### src/rtl/spu_alu_pkg.sv
// Shared types for the SPU lane-ALU dispatch front end: opcodes, status
// states and the buffered request record.
package spu_alu_pkg;

    typedef enum logic [3:0] {
        OP_SUB = 4'd0,
        OP_ADD = 4'd1,
        OP_AND = 4'd2,
        OP_OR  = 4'd3,
        OP_XOR = 4'd4,
        OP_SHL = 4'd5,
        OP_SHR = 4'd6,
        OP_MUL = 4'd7,
        OP_EQ  = 4'd8
    } alu_op_e;

    localparam logic [3:0] OP_MAX = 4'd8;

    // Width of the tag field inside a buffered request; the dispatch
    // block's TAG_W parameter is expected to equal it.
    localparam int REQ_TAG_W = 4;

    typedef enum logic [1:0] {
        ST_IDLE,
        ST_RUN,
        ST_STALL
    } disp_state_e;

    typedef struct packed {
        logic [127:0]           a;
        logic [127:0]           b;
        logic [3:0]             ctr;
        logic                   half;
        logic [REQ_TAG_W-1:0]   tag;
    } alu_req_t;

endpackage

### src/rtl/spu_req_fifo.sv
// Synchronous request FIFO; pointers carry one extra wrap bit so full and
// empty are told apart without a separate counter.
module spu_req_fifo
    import spu_alu_pkg::*;
#(
    parameter int DEPTH = 4,
    localparam int AW   = $clog2(DEPTH)
) (
    input  logic            clk,
    input  logic            rst_n,
    input  logic            flush,
    input  logic            push,
    input  alu_req_t        wdata,
    input  logic            pop,
    output alu_req_t        rdata,
    output logic            full,
    output logic            empty,
    output logic [AW:0]     count
);

    logic [AW:0] wr_ptr;
    logic [AW:0] rd_ptr;
    alu_req_t    mem [DEPTH];

    assign empty = (wr_ptr == rd_ptr);
    assign full  = (wr_ptr[AW] != rd_ptr[AW]) && (wr_ptr[AW-1:0] == rd_ptr[AW-1:0]);
    assign count = wr_ptr - rd_ptr;
    assign rdata = mem[rd_ptr[AW-1:0]];

    // NOTE: state registers use non-blocking assignments so every flop samples pre-edge values.
    always_ff @(posedge clk or negedge rst_n) begin
        if (!rst_n) begin
            wr_ptr <= '0;
            rd_ptr <= '0;
        end else if (flush) begin
            wr_ptr <= '0;
            rd_ptr <= '0;
        end else begin
            if (push && !full)
                wr_ptr <= wr_ptr + 1'b1;
            if (pop && !empty)
                rd_ptr <= rd_ptr + 1'b1;
        end
    end

    // NOTE: the storage array has no reset; the pointers alone define which entries are live.
    always_ff @(posedge clk) begin
        if (push && !full && !flush)
            mem[wr_ptr[AW-1:0]] <= wdata;
    end

endmodule

### src/rtl/spu_alu_dispatch.sv
// Issue-side front end of the SPU lane ALU: buffers requests, drives the ALU
// operands from registers and captures results behind a valid/ready port.
module spu_alu_dispatch
    import spu_alu_pkg::*;
#(
    parameter int DEPTH = 4,
    parameter int TAG_W = REQ_TAG_W,
    parameter int CNT_W = 16
) (
    input  logic                clk,
    input  logic                rst_n,
    input  logic                flush,
    input  logic                req_valid,
    output logic                req_ready,
    input  logic [127:0]        req_a,
    input  logic [127:0]        req_b,
    input  logic [3:0]          req_ctr,
    input  logic                req_half,
    input  logic [TAG_W-1:0]    req_tag,
    output logic [127:0]        alu_a,
    output logic [127:0]        alu_b,
    output logic [3:0]          alu_ctr,
    output logic                alu_half,
    input  logic [127:0]        alu_out,
    output logic                resp_valid,
    input  logic                resp_ready,
    output logic [127:0]        resp_data,
    output logic                resp_zero,
    output logic                resp_err,
    output logic [TAG_W-1:0]    resp_tag,
    output logic                busy,
    output logic [CNT_W-1:0]    issued_cnt
);

    localparam int AW = $clog2(DEPTH);

    alu_req_t       push_entry;
    alu_req_t       head;
    logic           fifo_full;
    logic           fifo_empty;
    logic [AW:0]    fifo_count;
    logic           s1_valid;
    logic [TAG_W-1:0] s1_tag;
    disp_state_e    state_q;
    disp_state_e    state_d;

    assign push_entry = '{a: req_a, b: req_b, ctr: req_ctr, half: req_half, tag: req_tag};

    // A request offered during flush is dropped along with the queue.
    logic push;
    logic s1_adv;
    logic s1_load;
    logic s2_capture;
    assign req_ready  = !fifo_full;
    assign push       = req_valid && !fifo_full && !flush;
    assign s1_adv     = s1_valid && (!resp_valid || resp_ready);
    assign s1_load    = !fifo_empty && (!s1_valid || s1_adv) && !flush;
    assign s2_capture = s1_adv && !flush;

    spu_req_fifo #(.DEPTH(DEPTH)) u_fifo (
        .clk   (clk),
        .rst_n (rst_n),
        .flush (flush),
        .push  (push),
        .wdata (push_entry),
        .pop   (s1_load),
        .rdata (head),
        .full  (fifo_full),
        .empty (fifo_empty),
        .count (fifo_count)
    );

    // Occupancy after the coming edge, shared by the stage registers and the FSM.
    logic s1_valid_d;
    logic resp_valid_d;
    logic fifo_empty_d;
    logic busy_d;
    assign s1_valid_d   = !flush && (s1_load || (s1_valid && !s1_adv));
    assign resp_valid_d = s2_capture || (resp_valid && !resp_ready);
    assign fifo_empty_d = flush || (fifo_empty && !push)
                        || (fifo_count == {{AW{1'b0}}, 1'b1} && s1_load && !push);
    assign busy_d       = !fifo_empty_d || s1_valid_d || resp_valid_d;
    assign busy         = !fifo_empty || s1_valid || resp_valid;

    always_ff @(posedge clk or negedge rst_n) begin
        if (!rst_n) begin
            s1_valid   <= 1'b0;
            alu_a      <= '0;
            alu_b      <= '0;
            alu_ctr    <= '0;
            alu_half   <= 1'b0;
            s1_tag     <= '0;
            issued_cnt <= '0;
        end else begin
            s1_valid <= s1_valid_d;
            if (s1_load) begin
                alu_a      <= head.a;
                alu_b      <= head.b;
                alu_ctr    <= head.ctr;
                alu_half   <= head.half;
                s1_tag     <= head.tag;
                issued_cnt <= issued_cnt + 1'b1;
            end
        end
    end

    logic         op_err;
    logic [127:0] cap_data;
    assign op_err   = (alu_ctr > OP_MAX);
    assign cap_data = op_err ? '0 : alu_out;

    always_ff @(posedge clk or negedge rst_n) begin
        if (!rst_n) begin
            resp_valid <= 1'b0;
            resp_data  <= '0;
            resp_zero  <= 1'b0;
            resp_err   <= 1'b0;
            resp_tag   <= '0;
        end else begin
            resp_valid <= resp_valid_d;
            if (s2_capture) begin
                resp_data <= cap_data;
                resp_zero <= (cap_data == '0);
                resp_err  <= op_err;
                resp_tag  <= s1_tag;
            end
        end
    end

    always_ff @(posedge clk or negedge rst_n) begin
        if (!rst_n)
            state_q <= ST_IDLE;
        else
            state_q <= state_d;
    end

    // NOTE: next state gets a default before the case so no path leaves it unassigned (no latch).
    always_comb begin
        state_d = state_q;
        case (state_q)
            ST_IDLE:  if (push) state_d = ST_RUN;
            ST_RUN: begin
                if (s1_valid && resp_valid && !resp_ready)
                    state_d = ST_STALL;
                else if (!busy_d)
                    state_d = ST_IDLE;
            end
            ST_STALL: if (resp_ready) state_d = ST_RUN;
            default:  state_d = ST_IDLE;
        endcase
    end

    a_busy_not_idle: assert property (@(posedge clk) disable iff (!rst_n)
        busy |-> state_q != ST_IDLE);
    a_stall_has_resp: assert property (@(posedge clk) disable iff (!rst_n)
        state_q == ST_STALL |-> resp_valid);

endmodule

### config.mk
export PLATFORM = ihp-sg13g2
export DESIGN_NAME = spu_alu_dispatch
export DESIGN_NICKNAME = d
export VERILOG_FILES = /design/src/rtl/spu_alu_pkg.sv /design/src/rtl/spu_req_fifo.sv /design/src/rtl/spu_alu_dispatch.sv
export SDC_FILE = /design/constraint.sdc
export NUM_CORES = 2
export LEC_CHECK = 0
export ABC_AREA = 1
export BUFFER_PORTS_ARGS = -buffer_cell sg13g2_buf_2
export CORE_ASPECT_RATIO = 1.2
export CORE_MARGIN = 35
export CORE_UTILIZATION = 30
export CTS_CLUSTER_DIAMETER = 40
export CTS_CLUSTER_SIZE = 6
export DETAILED_ROUTE_END_ITERATION = 8
export PLACE_DENSITY_LB_ADDON = 0.25
export SYNTH_ARGS = -nofsm -noshare
export SYNTH_HDL_FRONTEND = slang
export SYNTH_HIERARCHICAL = 1
export SYNTH_SLANG_ARGS = --single-unit
### constraint.sdc
create_clock -name clk -period 1.8 [get_ports clk]
set_input_delay 0 -clock clk [delete_from_list [all_inputs] [get_ports clk]]
set_output_delay 0 -clock clk [all_outputs]
set_load 0.05 [all_outputs]
# --- Yosys cells after proc, flatten, opt, wreduce, memory -nomap -nowiden ---
# Memory sizes are Yosys's and may differ from the RTL's. A register that Yosys moved wholly into a read port is not among the register bits.
# Cells that the tools add are included.
# Widths: inputs -> output; s select.
totals:
  memories: 1
  ram_bits: 1060
  input_bits: 398
  wordCells: 54
  output_inout_bits: 414
  ff_bits: 158
memory_table:
  columns: ["memory", "depth", "width", "read_ports", "rd_clocked_by_memory_dff", "write_ports", "line_no", "text"]
  rows:
  - ["u_fifo.mem", 4, 265, 1, 1, 1, "spu_req_fifo.sv:23", "alu_req_t mem [DEPTH];"]
op_classes:
  mux: 7
  magnitude_cmp: 1
  eq_ne: 3
  reduce_logical: 30
  add_sub_neg: 3
op_table:
  columns: ["op", "count"]
  rows:
  - ["$logic_not 128->1", 1]
  - ["$mux 128", 1]
  - ["$add 16x1->16 const B", 1]
  - ["$logic_and 1x1->1", 13]
  - ["$mux 3", 4]
  - ["$logic_not 1->1", 8]
  - ["$add 3x1->3 const B", 2]
  - ["$logic_or 1x1->1", 6]
  - ["$gt 4x4->1 const B", 1]
  - ["$reduce_bool 2->1", 2]
  - ["$eq 3x3->1", 1]
  - ["$eq 2x2->1", 1]
  - ["$mux 1", 2]
  - ["$ne 1x1->1", 1]

# --- Longest topological paths before layout ---
depth:
  ltp_word: 9
  mapped_depth: 15
  ltp_nobuf: 12

# --- Cells and area by module ---
# Netlist, hierarchy kept.
by_module_without_submodules:
  columns: ["mod", "n_inst", "area_per_inst_um2", "seq_area_each_um2", "cells_each"]
  rows:
  - ["spu_req_fifo", 1, 95037.3, 52222.1, 5865]
  - ["spu_alu_dispatch", 1, 30643.4, 20428.3, 1335]

# --- Least setup slack after synthesis ---
# OpenSTA, ideal clock, no wires.
synth_path:
  kind: "register to register"
  startpoint: "reg u_fifo.rd_ptr[1]"
  endpoint: "mem u_fifo/mem[1][244] in the netlist's numbering"
  t_arrival_ns: 1.576
  synth_period_minus_slack_ns: 1.693
  setup_slack_ns: 0.107
  n_path_buf: 6
  t_required_ns: 1.683
  path_stages_with_launch: 16
  setup_time_ns: 0.117
  cell_sequence: "dfrbpq_1 > buf_8 > xnor2_1 > nand2_1 > nor2b_2 > inv_1 > and3_1 > buf_1 > inv_1 > nor3_2 > buf_8 > buf_16 > buf_8 > buf_8 > nand3_1 > nand2_1"
synth_between:
  elab_chain_cells: 9
synth_rtl:
  columns: ["item", "line_no", "text"]
  rows:
  - ["start: declaration", "spu_req_fifo.sv:22", "logic [AW:0] rd_ptr;"]
  - ["start signal: assignment", "spu_req_fifo.sv:42", "rd_ptr <= rd_ptr + 1'b1;"]
  - ["$eq 2x2->1", "spu_req_fifo.sv:26", "assign full = (wr_ptr[AW] != rd_ptr[AW]) && (wr_ptr[AW-1:0] == rd_ptr[AW-1:0]);"]
  - ["$logic_and 1x1->1", "spu_req_fifo.sv:26", null]
  - ["named net fifo_full", "spu_alu_dispatch.sv:39", "logic fifo_full;"]
  - ["$logic_not 1->1", null, null]
  - ["named net req_ready", "spu_alu_dispatch.sv:14", "output logic req_ready,"]
  - ["$logic_and 1x1->1 (2 in series)", "spu_alu_dispatch.sv:55", "assign push = req_valid && !fifo_full && !flush;"]
  - ["named net push", "spu_alu_dispatch.sv:50", "logic push;"]
  - ["$logic_and 1x1->1 (2 in series)", "spu_req_fifo.sv:48", "if (push && !full && !flush)"]
  - ["$mux 1", "spu_req_fifo.sv:48", null]
  - ["$mux 1 (not written as such)", "spu_req_fifo.sv:49", "mem[wr_ptr[AW-1:0]] <= wdata;"]
  - ["end: declaration", "spu_req_fifo.sv:23", null]
# The timed path passes the listed nets, and every way through them passes these cells.

# --- Worst setup path in the final report ---
layout_path:
  startpoint: "in resp_ready"
  endpoint: "reg resp_data[105]"
layout_between:
  elab_chain_cells: 3
layout_rtl:
  columns: ["item", "line_no", "text"]
  rows:
  - ["start: declaration", "spu_alu_dispatch.sv:26", "input logic resp_ready,"]
  - ["$logic_or 1x1->1", "spu_alu_dispatch.sv:56", "assign s1_adv = s1_valid && (!resp_valid || resp_ready);"]
  - ["$logic_and 1x1->1", "spu_alu_dispatch.sv:56", null]
  - ["$logic_and 1x1->1", "spu_alu_dispatch.sv:58", "assign s2_capture = s1_adv && !flush;"]
  - ["end signal: assignment", "spu_alu_dispatch.sv:122", "resp_data <= cap_data;"]
  - ["end: declaration", "spu_alu_dispatch.sv:27", "output logic [127:0] resp_data,"]
# No other way between the ends.
# A chain may end at the register's enable or synchronous reset.

==> results by group <==
Timing
  • Final hold slack: 194.2 ps
  • Max-fanout violation count: 0
  • Final Hold Viols: 0
  • Tmin final: roughly 2000 ps
  • RSZ-0062 raised after global routing: yes
  • Setup Skew: 20.04 ps
  • Max-slew violation count: 0
  • Min setup slack post-route: -156.8 ps
  • Max-slew headroom at the worst pin: 86.68%
  • Final setup fails: 9
  • Maximum clock rate: around 0.51 GHz
  • Fin crit share: 108.7%
  • Worst Tran Pin Value: between 300 and 400 ps

Pwr
  • PwrDens: roughly 750 nW/um^2
  • Power, Total: 136.3 mW
  • Leak: around 16000 nW
  • VDD IR-drop max: between 0.04 and 0.05 V

Floorplanning
  • Die Height: roughly 780 um
  • Initial core utilization: a little under a third
  • Full die area: 514600 um^2
  • N_taps: 0
  • Core Rows: between 150 and 200
  • Boundary Pins: approximately 810
  • Die X: between 600 and 700 um
  • Core area: roughly 420000 um^2

CTS
  • H-tree levels: 6
  • Clk slew on worst S/H paths: 20 ps
  • CTS tree: done
  • Root Buffer: buf_16
  • Cts bufs inserted: approximately 410
  • Longest Clk Path Bufs: 4
  • Num Clock Sinks: roughly 1500
  • Later-pin clock latency in the skew report: roughly 450 ps

Global route
  • Gr usage total: 8.748%
  • Pin count of the biggest net entering global routing: 9
  • Initial antenna violation count: 15
  • Global route overflow: 0
  • Global-route wire length before repair: approximately 520 mm
  • Number of global-route vias before repair: about 64000

Routing
  • Vias per cell: 5.623
  • WL/cell: 33.09 um
  • Initial drt markers: between 3000 and 4000
  • Via count: between 60000 and 70000
  • Detailed-route wire length: between 300 and 400 mm
  • DRC: 0
  • Final ANT Viol Nets: 0
  • DR pass1 iterations: 5

Job
  • Max-Cap Viols: 0

Cells and area
  • N_diodes: 0
  • Util after Layout: 43.69%
  • Highest-count cells in the layout ignoring fill and taps: nand2_1, dfrbpq_1, tiehi
  • Final nets: ~11000
  • Area Growth Syn to Fin: 44.34%
  • Commonest non-fill, non-tap cell in the layout: nand2_1
  • Cell Count, Final, Fillers Out: around 11000
  • Fraction of layout cells with a size suffix above 1: 17.44%

Synthesis
  • Mapped Cells: 7194
  • Mapped Area: ~130000 um^2
  • YS warnings: 4
  • Syn avg cell area: ~17 um^2

Critical path
  • R2R Setup Slk: about 80 ps
  • Startpoint Class: primary input
  • Crit Path Max Fanout: 8
  • Launching point of the worst reg2reg path: alu_ctr[2]
  • Critical path class: primary input to flop
  • CP Capture Type: flop
  • Worst Path Required: about 2100 ps
  • R2R Path End: resp_zero
  • Reg2Reg Depth: 15
  • Arr. time, crit path: between 2000 and 2500 ps

Min path
  • Hold path cells: 4
  • Hold Path End: u_fifo/mem[2][202]
  • Hold path start: req_a[65]
  • Hold crit path type: primary input to flop

Place
  • Routability cong.: 0.6028
  • Dpl cells: around 9600
  • Detailed Place HPWL: between 200 and 300 mm
  • Port bufs: a little over 800
  • Dpl ws: -350.7 ps

Status
  • Outcome: finished with violations
  • Failing checks: negative setup slack
## timing repair
action | 4_1_cts | 5_1_grt
hold buffers | 761 | 56
resized for setup | 23 | 73
setup buffers | 6 | 18
pin swaps | 11 | 21
endpoints found under the setup margin | 129 | 674
hold endpoints to repair | 1226 | 108
## worst max-delay path, stage by stage
cell,delay [ps]
dlygate4sd3_1,370
buf_2,100
dlygate4sd3_1,410
nor2_2,60
nor3_1,170
buf_2,220
buf_1,220
buf_1,230
buf_1,230
nand3_1,150
o21ai_1,80
## worst max-delay path by stage
stage | from | endpoint | slack, ps
floorplan | u_fifo/rd_ptr[0] | u_fifo/mem[1][244] | 150
global placement | alu_ctr[0] | resp_zero | -60
detailed placement | u_fifo/rd_ptr[0] | u_fifo/mem[0][148] | -350
CTS | u_fifo/rd_ptr[2] | u_fifo/mem[3][214] | 4
global route | u_fifo/rd_ptr[2] | issued_cnt[14] | -70
finish | resp_ready | resp_data[105] | -160
## area by class of cell
type	instances	area (um^2)
Multi-Input combinational cell	4701	41900
Inverter	425	2332
Sequential cell	1483	72660
Fill cell	24470	233800
Tie cell	1060	7693
Timing Repair Buffer	2784	33780
Clock buffer	504	21840
Clock inverter	170	1138
## metrics by stage
stage          setup TNS, ps  area [um^2]
6_report              -954.9       181300
5_1_grt               -550.1       181300
4_1_cts                    0       179800
3_5_place_dp          -10510       144300
3_3_place_gp          -78.73       144200
2_1_floorplan              0       133300
## report_power, final
group,switching (mW),internal (mW),total (mW)
Sequential,3.06,56.1,59.1
Clock,14.8,39.1,53.9
Combinational,15.2,8.07,23.2
## flip-flops by register name (all words and copies together), names as in the netlist
| name | count |
|---|---|
| u_fifo/mem | 1060 |
| resp_tag | 4 |
| s1_valid | 1 |
| alu_b | 128 |
| u_fifo/wr_ptr | 3 |
| issued_cnt | 16 |
| alu_a | 128 |
| u_fifo/rd_ptr | 3 |
| s1_tag | 4 |
| resp_zero | 1 |
| resp_err | 1 |
| alu_ctr | 4 |
| resp_valid | 1 |
| resp_data | 128 |
| alu_half | 1 |
## per-layer routing
| layer | GRT usage [%] | vias to the layer above | wire, um |
|---|---|---|---|
| Metal4 | 0.1972 | 85 | 11720 |
| Metal2 | 20.84 | 29130 | 189100 |
| Metal1 | - | 31750 | - |
| Metal5 | 0.07108 | - | 1491 |
| Metal3 | 14.42 | 1603 | 165900 |
No activity file was read; power rests on OpenSTA's default activity.
